===== src/rtl/det_event_counter.sv =====
// Windowed rising-edge counter for the "111" sequence detector match output.
// Define DET_CNT_SATURATE_EN to saturate the count and report overflow on ovf.
module det_event_counter #(
   parameter int CNT_W = 8,
   parameter int WIN_W = 8
) (
   input  logic             clk,
   input  logic             arstn,
   input  logic             en,
   input  logic             det_in,
   input  logic [WIN_W-1:0] win_len,
   output logic [CNT_W-1:0] cnt_out,
   output logic             odd,
   output logic             even,
   output logic             ovf,
   output logic             rpt_valid,
   output logic             busy
);

   typedef enum logic [1:0] {
      IDLE   = 2'd0,
      RUN    = 2'd1,
      REPORT = 2'd2
   } state_t;

   state_t           state_q, state_d;
   logic             det_q, det_d;
   logic [WIN_W-1:0] cyc_q, cyc_d;
   logic [WIN_W-1:0] win_ld_q, win_ld_d;
   logic [CNT_W-1:0] run_cnt_q, run_cnt_d;
   logic [CNT_W-1:0] cnt_out_q, cnt_out_d;
   logic             busy_q, busy_d;
   logic             rpt_q, rpt_d;

   logic             hit;
   logic [CNT_W-1:0] cnt_inc;
   logic [WIN_W-1:0] win_eff;
   logic             start_win;

   assign hit     = det_in & ~det_q;
   assign win_eff = (win_len == '0) ? WIN_W'(1) : win_len;

`ifdef DET_CNT_SATURATE_EN
   logic sat_q, sat_d;
   logic ovf_q, ovf_d;
   logic ovf_hit;

   assign cnt_inc = (hit && (run_cnt_q != '1)) ? run_cnt_q + CNT_W'(1) : run_cnt_q;
   // Sticky flag including a hit on the current cycle, so the final cycle counts.
   assign ovf_hit = sat_q | (hit & (run_cnt_q == '1));
   assign ovf     = ovf_q;
`else
   assign cnt_inc = run_cnt_q + CNT_W'(hit);
   assign ovf     = 1'b0;
`endif

   always_comb begin
      state_d   = state_q;
      det_d     = det_in;
      cyc_d     = cyc_q;
      win_ld_d  = win_ld_q;
      run_cnt_d = run_cnt_q;
      cnt_out_d = cnt_out_q;
      start_win = 1'b0;
`ifdef DET_CNT_SATURATE_EN
      sat_d     = sat_q;
      ovf_d     = ovf_q;
`endif
      case (state_q)
         IDLE: begin
            if (en) begin
               start_win = 1'b1;
            end
         end
         RUN: begin
            if (!en) begin
               state_d = IDLE;
            end else begin
               run_cnt_d = cnt_inc;
               cyc_d     = cyc_q + WIN_W'(1);
`ifdef DET_CNT_SATURATE_EN
               sat_d     = ovf_hit;
`endif
               if (cyc_q == win_ld_q - WIN_W'(1)) begin
                  cnt_out_d = cnt_inc;
`ifdef DET_CNT_SATURATE_EN
                  ovf_d     = ovf_hit;
`endif
                  state_d   = REPORT;
               end
            end
         end
         REPORT: begin
            // Dead cycle: any hit here is dropped; only det_q advances.
            if (en) begin
               start_win = 1'b1;
            end else begin
               state_d = IDLE;
            end
         end
         default: state_d = IDLE;
      endcase

      if (start_win) begin
         state_d   = RUN;
         win_ld_d  = win_eff;
         cyc_d     = '0;
         run_cnt_d = '0;
`ifdef DET_CNT_SATURATE_EN
         sat_d     = 1'b0;
`endif
      end

      busy_d = (state_d != IDLE);
      rpt_d  = (state_d == REPORT);
   end

   always_ff @(posedge clk or negedge arstn) begin
      if (!arstn) begin
         state_q   <= IDLE;
         det_q     <= 1'b0;
         cyc_q     <= '0;
         win_ld_q  <= '0;
         run_cnt_q <= '0;
         cnt_out_q <= '0;
         busy_q    <= 1'b0;
         rpt_q     <= 1'b0;
`ifdef DET_CNT_SATURATE_EN
         sat_q     <= 1'b0;
         ovf_q     <= 1'b0;
`endif
      end else begin
         state_q   <= state_d;
         det_q     <= det_d;
         cyc_q     <= cyc_d;
         win_ld_q  <= win_ld_d;
         run_cnt_q <= run_cnt_d;
         cnt_out_q <= cnt_out_d;
         busy_q    <= busy_d;
         rpt_q     <= rpt_d;
`ifdef DET_CNT_SATURATE_EN
         sat_q     <= sat_d;
         ovf_q     <= ovf_d;
`endif
      end
   end

   assign cnt_out   = cnt_out_q;
   assign odd       = cnt_out_q[0];
   assign even      = ~cnt_out_q[0];
   assign rpt_valid = rpt_q;
   assign busy      = busy_q;

endmodule


===== config.mk =====
export PLATFORM = ihp-sg13g2
export DESIGN_NAME = det_event_counter
export DESIGN_NICKNAME = d
export VERILOG_FILES = /design/src/rtl/det_event_counter.sv
export SDC_FILE = /design/constraint.sdc
export NUM_CORES = 1
export LEC_CHECK = 0
export ABC_AREA = 1
export BUFFER_PORTS_ARGS = -buffer_cell sg13g2_buf_2
export CAP_MARGIN = 40
export CORE_ASPECT_RATIO = 0.7
export CORE_UTILIZATION = 25
export DETAILED_ROUTE_END_ITERATION = 6
export GPL_ROUTABILITY_DRIVEN = 0
export HOLD_SLACK_MARGIN = 0.08
export PLACE_DENSITY = 0.5
export SLEW_MARGIN = 20
export SYNTH_ARGS = -nofsm -noshare
export SYNTH_HDL_FRONTEND = slang
export SYNTH_SLANG_ARGS = --single-unit

===== constraint.sdc =====
create_clock -name clk -period 1.15 [get_ports clk]
set_input_delay 0.115 -clock clk [delete_from_list [all_inputs] [get_ports clk]]
set_output_delay 0.115 -clock clk [all_outputs]
set_load 0.02 [all_outputs]

Word-level counts from Yosys, hierarchy flattened:

Cells that the tools add are included.
Widths: inputs -> output; s select.

* input bits: 12
* register bits: 37
* word-level logic and storage cells: 40

* add/subtract/negate cells: 3
* muxes and demuxes: 14
* bitwise gates (word level): 3
* eq/ne operators: 4
* reductions and logical operators: 8

Operator list (number)
* $mux 8: 7
* $add 8x1->8: 1
* $add 8x1->8 const B: 1
* $eq 8x8->1: 1
* $logic_not 8->1: 1
* $mux 2: 4
* $sub 8x1->8 const B: 1
* $pmux 2 s3: 1
* $reduce_bool 2->1: 3
* $eq 2x2->1 const B: 2
* $reduce_and 3->1: 1
* $eq 2x1->1 const B: 1
* $logic_not 2->1: 1
* $mux 1: 2
* $not 1->1: 2
* $reduce_and 2->1: 1
* $reduce_or 2->1: 1
* $and 1x1->1: 1

Depth between registers and ports, before layout:

Gate-level depths: netlist (run 1).

* word-level depth: 7
* gate-level depth with buffers: 13
* depth with buffers taken out: 12

Worst setup path before layout (run 1):

No wires, ideal clock.

* kind: reg2reg
* start: register win_ld_q[1]
* end: register cnt_out_q[7], in the netlist cnt_out[7]
* stages on the path, launching flop included: 12
* clock period less this slack: 1.223 ns
* setup time: 0.120 ns
* path slack: -0.073 ns
* arrival time: 1.103 ns
* path through: dfrbpq_1 > nor2_2 > nand3_1 > nor2_2 > nand3_1 > nand2_2 > nor2b_2 > nor2_2 > nand3_1 > buf_4 > nand2_1 > nand2_1

* longest elaborated chain between the ends: 3

Ends and longest elaborated chain
* start, declared: line 29 `logic [WIN_W-1:0] win_ld_q, win_ld_d;`
* start signal, assigned: line 136 `win_ld_q <= win_ld_d;`
* $sub 8x1->8: line 84 `if (cyc_q == win_ld_q - WIN_W'(1)) begin`
* $eq 8x8->1: line 84
* $reduce_and 3->1 (no line)
* end signal, assigned: line 138 `cnt_out_q <= cnt_out_d;`
* end, declared: line 31 `logic [CNT_W-1:0] cnt_out_q, cnt_out_d;`

No other way between the ends.
A chain may end at the register's enable or synchronous reset.

Worst setup path in the final report (run 1):

* start: register win_ld_q[1]
* end: register cnt_out_q[6], in the netlist cnt_out[6]

Same word-level chain as after synthesis.

==> PnR_summary.wiki, run 1 <==
{| class="wikitable"
! Metric !! Value
|-
| Overall power of the completed layout || between 3000 and 4000 uW
|-
| WP buf/inv || 1
|-
| Maximum frequency from static timing analysis || approximately 0.74 GHz
|-
| Pin count of the biggest net entering global routing || 9
|-
| Crit path depth || 11
|-
| Root Buffer || sg13g2_buf_4
|-
| Post-synthesis sequential element count || 36
|-
| Mapped Nets || around 240
|-
| Maximum Capacitance Violations || 0
|-
| Hold Vio Cnt, Final || 0
|-
| Post-Synthesis Cells || 223
|-
| Number of iterations in the first detailed-routing pass || 4
|-
| End of the critical path || cnt_out[6]
|-
| Period utilisation layout || 1.17
|-
| Startpoint of the most critical setup path || win_ld_q[1]
|-
| Slew at the pin with the worst max-slew slack || between 0.2 and 0.3 ns
|-
| Detail Route Metal4 WL || ~30 um
|-
| Final Hold Slack || approximately 0.12 ns
|-
| Slack of the worst reg-to-reg path || -0.20 ns
|-
| Number of vias per cell || 5.18
|-
| Mapped cell area || about 3300 sq um
|-
| Final layout net count || between 300 and 400
|-
| Run status || complete, but fails checks
|-
| Ports placed on the boundary || 25
|-
| Starting DRT DRC Count || 67
|-
| Die area || 22700 sq um
|-
| Unique cell type count in the Yosys netlist || 23
|-
| Critical register-to-register path endpoint || cnt_out[6]
|-
| Setup violation total in the final timing report || 11
|-
| Commonest non-fill, non-tap cell in the layout || sg13g2_buf_1
|-
| Gr usage total || 0.0420
|-
| Metal3 Wirelength || roughly 3 mm
|-
| Antenna cell count || 0
|-
| Effective utilization at floorplan || 0.256
|-
| Number of routed nets with antenna violations || 0
|-
| Count of warnings emitted by yosys || 1
|-
| Overall die height || between 100 and 150 um
|-
| Area overhead of the layout relative to synthesis || 30.4%
|-
| Sort of element at the start of the critical path || register
|-
| IO buf count || 23
|-
| Share of final-layout standard cells stronger than drive strength 1 || 0.210
|-
| Slowest cell on the critical path || sg13g2_dfrbpq_2
|-
| Final core utilization || 0.334
|-
| Clock tree buffer depth || 2
|-
| List of cells traversed by the critical path || nor2_2 -> nand3_1 -> nor2_2 -> nand3_1 -> nand2_2 -> nor2b_2 -> nor2_2 -> nand3_1 -> buf_2 -> nand2_1 -> nand2_1
|-
| Reg2Reg Depth || 11
|-
| Number of global-route vias before repair || around 1800
|-
| Setup_tns || -1.84 ns
|-
| Placeable Area || approximately 13000 sq um
|-
| Remaining max-slew budget at the tightest pin || 0.898
|-
| Critical Path Fanout Max || 5
|-
| Largest clock skew in the final design || between 0.005 and 0.006 ns
|-
| Fraction of the yosys area taken by sequential cells || 0.531
|-
| Clock-pin slew on the worst setup and hold paths || ~0.040 ns
|-
| Pins over their fanout limit || 0
|-
| Commonest cells after routing, fill and taps aside || sg13g2_buf_1, sg13g2_nand2_1, sg13g2_dfrbpq_1
|-
| Syn Area/Cell || roughly 15 sq um
|-
| Final max-slew violation count || 0
|-
| Routed length per instance || approximately 20 um
|-
| Maximum level of the CTS H-tree || 3
|-
| CTS Sinks || 36
|-
| FP Rows || 25
|-
| Remaining Overflow, GRT || 0
|-
| Path type of the worst setup path || register to register
|-
| Data arrival, critical path || 1.46 ns
|-
| N_taps || 0
|-
| Final setup slack of the worst path || -0.199 ns
|-
| Launching point of the worst reg2reg path || win_ld_q[1]
|-
| Half-perimeter wire length after placement || between 4 and 5 mm
|-
| CTS tree || built
|-
| Class of the worst hold path || input port to asynchronous set/reset pin
|-
| Data required time of the worst path || roughly 1.3 ns
|-
| Initial antenna violation count || 0
|-
| Post-detailed-routing wire length || between 6 and 7 mm
|-
| Cell area power density || between 700 and 800 nW/um^2
|-
| Total vias in the final route || roughly 1700
|-
| CP peak stage delay || ~0.19 ns
|-
| Leakage power summed over all cells || between 0.5 and 0.6 uW
|-
| Max rail drop VDD || around 16 mV
|-
| Worst-Skew Late Latency || about 0.23 ns
|-
| Failing checks || setup timing
|-
| Post-placement setup slack || -0.194 ns
|-
| Worst path top cell family by delay || simple AND/OR/NAND/NOR gates
|-
| DRC violations left || 0
|-
| Unrepaired setup endpoints after global routing || true
|-
| Die Span X || 173 um
|-
| Inserted Clock Buffers || 9
|-
| Global-route wire length before repair || between 10 and 15 mm
|-
| Predominant post-synthesis flop cell || sg13g2_dfrbpq_1
|-
| Metal2 wire length || between 3 and 4 mm
|-
| Min Clock Period, post-route || around 1.3 ns
|-
| Crit path capture type || register
|}
-- stage by stage --
step	instances	instance area [sq um]
floorplan	223	3330
global placement	296	3910
detailed placement	296	3910
CTS	321	4280
global route	324	4330
finish	324	4330
-- cells by family (layout without fill, tap and decap cells) --
family                 Yosys count  in the layout  share of synthesized area
buffers and inverters           37            138                     0.0666
AO/OA/AOI/OAI                   24             24                     0.0655
AND/OR/NAND/NOR                113            113                      0.283
XOR/XNOR                        12             12                     0.0524
other                            1              1                    0.00218
flip-flops                      36             36                      0.531
-- per-layer routing --
layer | global-route usage | vias to the layer above | part of all wire
Metal1 | - | 943 | -
Metal2 | 0.0997 | 723 | 0.53
Metal5 | 0 | - | 0
Metal4 | 0 | 0 | 0.0047
Metal3 | 0.0716 | 12 | 0.47
-- registers in the layout (all words and copies together) (netlist names) --
| signal | count |
|---|---|
| state_q | 1 |
| run_cnt_q | 8 |
| win_ld_q | 8 |
| cnt_out | 8 |
| rpt_valid | 1 |
| det_q | 1 |
| cyc_q | 8 |
| busy | 1 |
-- synthesized netlist by cell type, types with 3 or more instances --
cell type | count | area share
sg13g2_nand4_1 | 9 | 0.029
sg13g2_nor2_2 | 4 | 0.013
sg13g2_nor3_1 | 11 | 0.030
sg13g2_o21ai_1 | 19 | 0.052
sg13g2_dfrbpq_1 | 36 | 0.53
sg13g2_inv_1 | 30 | 0.049
sg13g2_nand2_1 | 53 | 0.12
sg13g2_nor2b_1 | 3 | 0.0082
sg13g2_nor2_1 | 16 | 0.035
sg13g2_buf_1 | 5 | 0.011
sg13g2_xnor2_1 | 12 | 0.052
sg13g2_nand3_1 | 10 | 0.027
sg13g2_a21oi_1 | 5 | 0.014
-- layout make-up --
type / count / area [sq um]
fill: 868 / 8640
sequential: 36 / 1770
multi-input combinational: 149 / 1400
timing repair buffer: 94 / 835
inverter: 31 / 174
clock buffer: 9 / 131
clock inverter: 4 / 21.8
tie: 1 / 7.26
-- worst min path at each step --
| stage | startpoint | endpoint | slack (ns) | cells past startpoint |
|---|---|---|---|---|
| after global routing | arstn | det_q | 0.11 | 1 |
| after floorplan | det_in | det_q | 0.15 | 0 |
| after detailed placement | cnt_out[3] | cnt_out[3] | 0.28 | 2 |
| after global placement | cnt_out[4] | cnt_out[4] | 0.28 | 2 |
| final | arstn | cnt_out[4] | 0.12 | 1 |
| after CTS | arstn | cnt_out[1] | 0.11 | 1 |
-- where the power goes --
group	switching, uW	total (uW)	internal [uW]
clock	301	598	297
combinational	345	622	277
sequential	45.7	1910	1860
-- timing repair --
item / in CTS / in global routing
resized for setup: 10 / 11
pin swaps: 10 / 12
endpoints found under the setup margin: 13 / 18
endpoints found under the hold margin: 9 / 0
hold buffers: 9 / 0
setup buffers: 4 / 4
-- worst register-to-register path: cells and delay by family, from the launching register on --
kind	cells	stage delay, ns
simple gates	10	0.93
flops	1	0.19
buf+inv	1	0.13
No activity file was read; power rests on OpenSTA's default activity.
==> inputs of run 2 (changes only) <==
PLACE_DENSITY = default   (was 0.5)
==> run 2 against run 1 <==
Effect of this change:
- the run still ends with setup timing unresolved
- final area grew 2.2%
- sequential power about the same
- sequential share of layout area fell by 0.84 points
- routed wire length grew 4.0%
- combinational power decreased by 1%
- register-to-register slack about the same
- fmax shrank 0.52%
- critical path type unchanged
- critical endpoint is now cnt_out[4]
==> PnR_summary.wiki, run 2 (synthesis results as in run 1) <==
{| class="wikitable"
! Metric !! Value
|-
| Setup violation total in the final timing report || 10 (-1)
|-
| Share of final-layout standard cells stronger than drive strength 1 || 0.226 (+0.0157)
|-
| Run status || complete, but fails checks
|-
| Area overhead of the layout relative to synthesis || 33.3%
|-
| Antenna cell count || 0 (unchanged)
|-
| Placeable Area || 13000 sq um (unchanged)
|-
| Failing checks || setup timing
|-
| Period utilisation layout || 1.18 (+0.00615)
|-
| Number of routed nets with antenna violations || 0 (unchanged)
|-
| Part of the power in registers || 0.604 (-0.006)
|-
| Total vias in the final route || 1661 (-1.0%)
|-
| Power share of the clock group || 0.203 (+0.012)
|-
| Crit path capture type || register
|-
| CTS Sinks || 36 (unchanged)
|-
| Cell internal power dissipation || 2460 uW (+1.1%)
|-
| List of cells traversed by the critical path || nor2_2 -> nand3_1 -> buf_1 -> nand2_1 -> nand2_1 -> xnor2_1 -> nand2_1 -> nor2_2 -> nand3_1 -> buf_8 -> nand2_1 -> nand2_1
|-
| Worst-Skew Late Latency || 0.23 ns (about the same)
|-
| Unrepaired setup endpoints after global routing || true
|-
| Hold Vio Cnt, Final || 0 (unchanged)
|-
| Commonest cells after routing, fill and taps aside || sg13g2_buf_1, sg13g2_nand2_1, sg13g2_inv_1, sg13g2_dfrbpq_1, sg13g2_buf_2
|-
| Maximum Capacitance Violations || 0 (unchanged)
|-
| Remaining max-slew budget at the tightest pin || 0.911 (+0.0126)
|-
| Final setup slack of the worst path || -0.206 ns (-0.00707 ns)
|-
| Number of global-route vias before repair || 1778 (-3.1%)
|-
| Final Hold Slack || 0.263 ns (+0.143 ns)
|-
| Maximum level of the CTS H-tree || 3 (unchanged)
|-
| Proportion of power drawn by combinational gates || 0.194 (-0.005)
|-
| Critical Path Fanout Max || 8 (+3)
|-
| N_taps || 0 (unchanged)
|-
| Post-detailed-routing wire length || 6.70 mm (+4.0%)
|-
| Largest clock skew in the final design || 0.00348 ns (-0.00219 ns)
|-
| FP Rows || 25 (unchanged)
|-
| Initial antenna violation count || 0 (unchanged)
|-
| Pin count of the biggest net entering global routing || 9 (unchanged)
|-
| Effective utilization at floorplan || 0.256 (unchanged)
|-
| Number of iterations in the first detailed-routing pass || 4 (unchanged)
|-
| Half-perimeter wire length after placement || 5.11 mm (+5.0%)
|-
| Data arrival, critical path || 1.47 ns (about the same)
|-
| Ports placed on the boundary || 25 (unchanged)
|-
| Final layout net count || 335 (+0.30%)
|-
| Die Span X || 173 um (unchanged)
|-
| WP buf/inv || 2 (+1)
|-
| Inserted Clock Buffers || 9 (unchanged)
|-
| Overall die height || 131 um (unchanged)
|-
| Share of total power consumed by net switching || 0.224 (+0.00296)
|-
| Number of fill cells in the layout || 859 (-1.0%)
|-
| Routed length per instance || 20.4 um (+2.7%)
|-
| Most used cell, CP || sg13g2_nand2_1
|-
| Final max-slew violation count || 0 (unchanged)
|-
| Root Buffer || sg13g2_buf_4
|-
| Data required time of the worst path || 1.27 ns (about the same)
|-
| Number of vias per cell || 5.06 (-2.2%)
|-
| Worst path top cell family by delay || simple AND/OR/NAND/NOR gates
|-
| IO buf count || 23 (unchanged)
|-
| DRC violations left || 0 (unchanged)
|-
| Maximum frequency from static timing analysis || 0.738 GHz (-0.52%)
|-
| Cell area power density || 716 nW/um^2 (-0.67%)
|-
| Die area || 22700 sq um (unchanged)
|-
| Final core utilization || 0.342 (+0.00741)
|-
| Min Clock Period, post-route || 1.36 ns (+0.00707 ns)
|-
| CTS tree || built
|-
| Global-route wire length before repair || 10.6 mm (-0.94%)
|-
| Clock tree buffer depth || 2 (unchanged)
|-
| CP peak stage delay || 0.19 ns (about the same)
|-
| Leakage power summed over all cells || 0.552 uW (-0.86%)
|-
| Starting DRT DRC Count || 121 (+81%)
|-
| Overall power of the completed layout || 3170 uW (+1.5%)
|-
| Slew at the pin with the worst max-slew slack || 0.224 ns (-0.0316 ns)
|-
| Slowest cell on the critical path || sg13g2_dfrbpq_2
|-
| Pins over their fanout limit || 0 (unchanged)
|-
| Class of the worst hold path || input port to register
|-
| Sort of element at the start of the critical path || register
|-
| Switching power || 711 uW (+2.9%)
|-
| Gr usage total || 0.0420 (-0.0000433)
|-
| Max rail drop VDD || 4.11 mV (-75%)
|-
| Remaining Overflow, GRT || 0 (unchanged)
|-
| Path type of the worst setup path || register to register
|-
| Clock-pin slew on the worst setup and hold paths || 0.04 ns (about the same)
|-
| Commonest non-fill, non-tap cell in the layout || sg13g2_buf_1
|}
[run 2: what timing repair did]
item,CTS,global route
endpoints found under the setup margin,12,22
resized for setup,10,18
setup buffers,10,4
pin swaps,8,11
hold buffers,10,0
hold endpoints to repair,10,0
[run 2: final timing paths]
kind,depth (start not counted),end,startpoint,slack [ns]
worst max-delay path,12,cnt_out[4],win_ld_q[0],-0.21
worst min-delay path,5,busy,en,0.26
worst max register to register,12,cnt_out[4],win_ld_q[0],-0.21
worst min register to register,2,cnt_out[1],cnt_out[1],0.29
max in group asynchronous,4,cnt_out[4],arstn,0.25
min in group asynchronous,2,cyc_q[7],arstn,0.43
[run 2: power groups by stage]
stage,Combinational (uW),Sequential [uW],Clock (uW)
2_1_floorplan,302,1930,0
3_3_place_gp,555,1930,0
3_5_place_dp,565,1930,0
4_1_cts,606,1910,660
5_1_grt,689,1930,702
6_report,615,1920,644
[run 2: stage by stage]
stage,std cells,TNS (ns),setup slack (ns),cell area (sq um)
2_1_floorplan,223,-0.568,-0.0697,3330
5_1_grt,328,-3.04,-0.310,4430
3_5_place_dp,293,-1.24,-0.146,3920
6_report,328,-1.79,-0.206,4430
3_3_place_gp,293,-0.691,-0.0970,3920
4_1_cts,327,-1.11,-0.133,4360
[run 2: area by class of cell]
class                           count  area, sq um  share of cell area
Sequential cell                    36         1770               0.400
Inverter                           31          174              0.0393
Clock inverter                      4         21.8             0.00491
Tie cell                            1         7.26             0.00164
Clock buffer                       12          152              0.0344
Multi-Input combinational cell    149         1420               0.321
Timing Repair Buffer               95          880               0.199
[run 2: tightest hold or removal path, stage by stage]
cell            delay [ns]
sg13g2_buf_2          0.07
sg13g2_inv_1          0.03
sg13g2_nor2_1         0.04
sg13g2_inv_1          0.04
sg13g2_nand2_1        0.13
[run 2: layer usage]
layer	global-route usage	routed length, um	vias to the layer above
Metal3	0.0659	3010	12
Metal1	-	-	946
Metal5	0	0	-
Metal2	0.107	3620	703
Metal4	0	64	0
==> inputs of run 3 (changes only) <==
CTS_BUF_LIST = sg13g2_buf_2 sg13g2_buf_4 sg13g2_buf_8   (was default)
==> run 3 against run 2 <==
Effect of this change:
- the run still ends with setup timing unresolved
- via count decreased by 0.54%
- utilization about the same
- routed wire length decreased by 0.15%
- register-to-register slack about the same
- critical path depth unchanged
- final area increased by 0.12%
- cell count unchanged
- flip-flop and latch count unchanged
- sequential power about the same
- worst setup slack got worse by 0.0021 ns
- worst hold slack improved by 0.0037 ns
- critical endpoint unchanged
- largest cell class unchanged
- highest routed layer unchanged
==> PnR_summary.wiki, run 3 (synthesis results as in run 1) <==
{| class="wikitable"
! Metric !! Value
|-
| Starting DRT DRC Count || 122 (+0.83%)
|-
| Cell internal power dissipation || 2480 uW (+0.83%)
|-
| Maximum frequency from static timing analysis || 0.736 GHz (-0.16%)
|-
| CP peak stage delay || 0.19 ns (about the same)
|-
| List of cells traversed by the critical path || nor2_2 -> nand3_1 -> buf_1 -> nand2_1 -> nand2_1 -> xnor2_1 -> nand2_1 -> nor2_2 -> nand3_1 -> buf_8 -> nand2_1 -> nand2_1
|-
| Min Clock Period, post-route || 1.36 ns (+0.00214 ns)
|-
| Crit path depth || 12 (unchanged)
|-
| N_taps || 0 (unchanged)
|-
| Final setup slack of the worst path || -0.208 ns (-0.00214 ns)
|-
| CTS Sinks || 36 (unchanged)
|-
| Number of global-route vias before repair || 1778 (unchanged)
|-
| Commonest cells after routing, fill and taps aside || sg13g2_buf_1, sg13g2_nand2_1, sg13g2_inv_1, sg13g2_dfrbpq_1, sg13g2_buf_2
|-
| Ports placed on the boundary || 25 (unchanged)
|-
| Path type of the worst setup path || register to register
|-
| Class of the worst hold path || input port to register
|-
| Largest clock skew in the final design || 0.00416 ns (+0.000677 ns)
|-
| Die Span X || 173 um (unchanged)
|-
| Run status || complete, but fails checks
|-
| Final max-slew violation count || 0 (unchanged)
|-
| Slowest cell on the critical path || sg13g2_dfrbpq_2
|-
| Pins over their fanout limit || 0 (unchanged)
|-
| Clock-pin slew on the worst setup and hold paths || 0.04 ns (about the same)
|-
| Start point of the worst hold path || en
|-
| Part of the power in registers || 0.600 (-0.004)
|-
| Number of vias per cell || 5.04 (-0.54%)
|-
| Setup violation total in the final timing report || 10 (unchanged)
|-
| Unrepaired setup endpoints after global routing || true
|-
| Die area || 22700 sq um (unchanged)
|-
| Half-perimeter wire length after placement || 5.11 mm (unchanged)
|-
| Number of routed nets with antenna violations || 0 (unchanged)
|-
| Reg2Reg Depth || 12 (unchanged)
|-
| Total non-filler cell area in the finished layout || 4440 sq um (+0.12%)
|-
| Remaining max-slew budget at the tightest pin || 0.910 (about the same)
|-
| Slack of the worst reg-to-reg path || -0.21 ns (about the same)
|-
| Hold Vio Cnt, Final || 0 (unchanged)
|-
| Worst hold path stage count || 5 (unchanged)
|-
| Share of total power consumed by net switching || 0.222 (-0.00213)
|-
| Gr usage total || 0.0420 (unchanged)
|-
| Maximum Capacitance Violations || 0 (unchanged)
|-
| Final Hold Slack || 0.267 ns (+0.00368 ns)
|-
| Commonest non-fill, non-tap cell in the layout || sg13g2_buf_1
|-
| Routed length per instance || 20.4 um (-0.15%)
|-
| Post-detailed-routing wire length || 6.69 mm (-0.15%)
|-
| DRC violations left || 0 (unchanged)
|-
| FP Rows || 25 (unchanged)
|-
| Antenna cell count || 0 (unchanged)
|-
| Worst hold path endpoint || busy
|-
| Overall die height || 131 um (unchanged)
|-
| Area overhead of the layout relative to synthesis || 33.5%
|-
| Sort of element at the start of the critical path || register
|-
| Launching point of the worst reg2reg path || win_ld_q[0]
|-
| WP buf/inv || 2 (unchanged)
|-
| Data required time of the worst path || 1.26 ns (about the same)
|-
| Max rail drop VDD || 4.11 mV (about the same)
|-
| Crit path capture type || register
|-
| Global-route wire length before repair || 10.6 mm (unchanged)
|-
| Setup_tns || -1.81 ns (-0.0197 ns)
|-
| IO buf count || 23 (unchanged)
|-
| Critical Path Fanout Max || 8 (unchanged)
|-
| Slew at the pin with the worst max-slew slack || 0.225 ns (+0.000965 ns)
|-
| Worst-Skew Late Latency || 0.23 ns (about the same)
|-
| Most used cell, CP || sg13g2_nand2_1
|-
| Failing checks || setup timing
|-
| Share of final-layout standard cells stronger than drive strength 1 || 0.235 (+0.00915)
|-
| Pin count of the biggest net entering global routing || 9 (unchanged)
|-
| Worst path top cell family by delay || simple AND/OR/NAND/NOR gates
|-
| Root Buffer || sg13g2_buf_4
|-
| Proportion of power drawn by combinational gates || 0.193 (about the same)
|-
| Leakage power summed over all cells || 0.552 uW (about the same)
|-
| Data arrival, critical path || 1.47 ns (about the same)
|-
| Switching power || 708 uW (-0.40%)
|-
| Total vias in the final route || 1652 (-0.54%)
|-
| Period utilisation layout || 1.18 (+0.00186)
|-
| Cell area power density || 719 nW/um^2 (+0.43%)
|-
| Number of iterations in the first detailed-routing pass || 4 (unchanged)
|-
| Inserted Clock Buffers || 9 (unchanged)
|-
| Clock tree buffer depth || 2 (unchanged)
|-
| Placement Cell Area || 3920 sq um (unchanged)
|-
| Effective utilization at floorplan || 0.256 (unchanged)
|-
| Power share of the clock group || 0.207 (+0.004)
|-
| Final layout net count || 335 (unchanged)
|-
| CTS tree || built
|-
| Remaining Overflow, GRT || 0 (unchanged)
|-
| Initial antenna violation count || 0 (unchanged)
|-
| Maximum level of the CTS H-tree || 3 (unchanged)
|-
| Placeable Area || 13000 sq um (unchanged)
|-
| Critical register-to-register path endpoint || cnt_out[4]
|}
-- run 3: cell count changes in the layout (fill, tap and decap cells not counted) --
cell | previous run | this run
sg13g2_buf_2 | 28 | 31
sg13g2_buf_1 | 57 | 54
-- run 3: final cells by class --
type                       count  area [sq um]
clock buffer                  12           158
tie                            1          7.26
timing repair buffer          95           880
inverter                      31           174
sequential                    36          1770
multi-input combinational    149          1420
fill                         857          8540
clock inverter                 4          21.8
-- run 3: per-layer routing --
| metal | global-route usage | wire length [um] | share of wire | vias to the layer above |
|---|---|---|---|---|
| Metal1 | - | - | - | 947 |
| Metal2 | 0.107 | 3590 | 0.54 | 697 |
| Metal3 | 0.0659 | 3030 | 0.45 | 8 |
| Metal4 | 0 | 68 | 0.010 | 0 |
| Metal5 | 0 | 0 | 0 | - |
-- run 3: per-stage QoR --
| stage | worst slack (ns) | utilization | power, uW | cells |
|---|---|---|---|---|
| CTS | -0.133 | 0.336 | 3200 | 327 |
| global placement | -0.0970 | 0.302 | 2480 | 293 |
| finish | -0.208 | 0.342 | 3190 | 328 |
| global route | -0.310 | 0.342 | 3340 | 328 |
| detailed placement | -0.146 | 0.302 | 2500 | 293 |
| floorplan | -0.0697 | - | 2230 | 223 |
-- run 3: power by group through the flow --
| stage | registers (uW) | logic (uW) | clock network (uW) |
|---|---|---|---|
| 6_report | 1920 | 615 | 661 |
| 5_1_grt | 1930 | 689 | 725 |
| 4_1_cts | 1910 | 606 | 682 |
| 3_5_place_dp | 1930 | 565 | 0 |
| 3_3_place_gp | 1930 | 555 | 0 |
| 2_1_floorplan | 1930 | 302 | 0 |
-- run 3: worst min-delay path, stage by stage --
cell	delay [ns]
sg13g2_buf_2	0.07
sg13g2_inv_1	0.03
sg13g2_nor2_1	0.04
sg13g2_inv_1	0.04
sg13g2_nand2_1	0.13
-- run 3: repair_timing --
action,CTS,global route
hold buffers,10,0
hold endpoints to repair,10,0
setup endpoints to repair,12,22
setup buffers,10,4
gates resized for setup,10,18
pin swaps,8,11
-- run 3: worst max-delay path by stage --
| stage | start | endpoint | slack (ns) |
|---|---|---|---|
| after CTS | win_ld_q[1] | cnt_out[4] | -0.13 |
| after global routing | win_ld_q[0] | cnt_out[4] | -0.31 |
| after global placement | win_ld_q[0] | cnt_out[3] | -0.1 |
| final | win_ld_q[0] | cnt_out[4] | -0.21 |
| after floorplan | rpt_valid | cyc_q[7] | -0.07 |
| after detailed placement | win_ld_q[0] | cnt_out[5] | -0.15 |
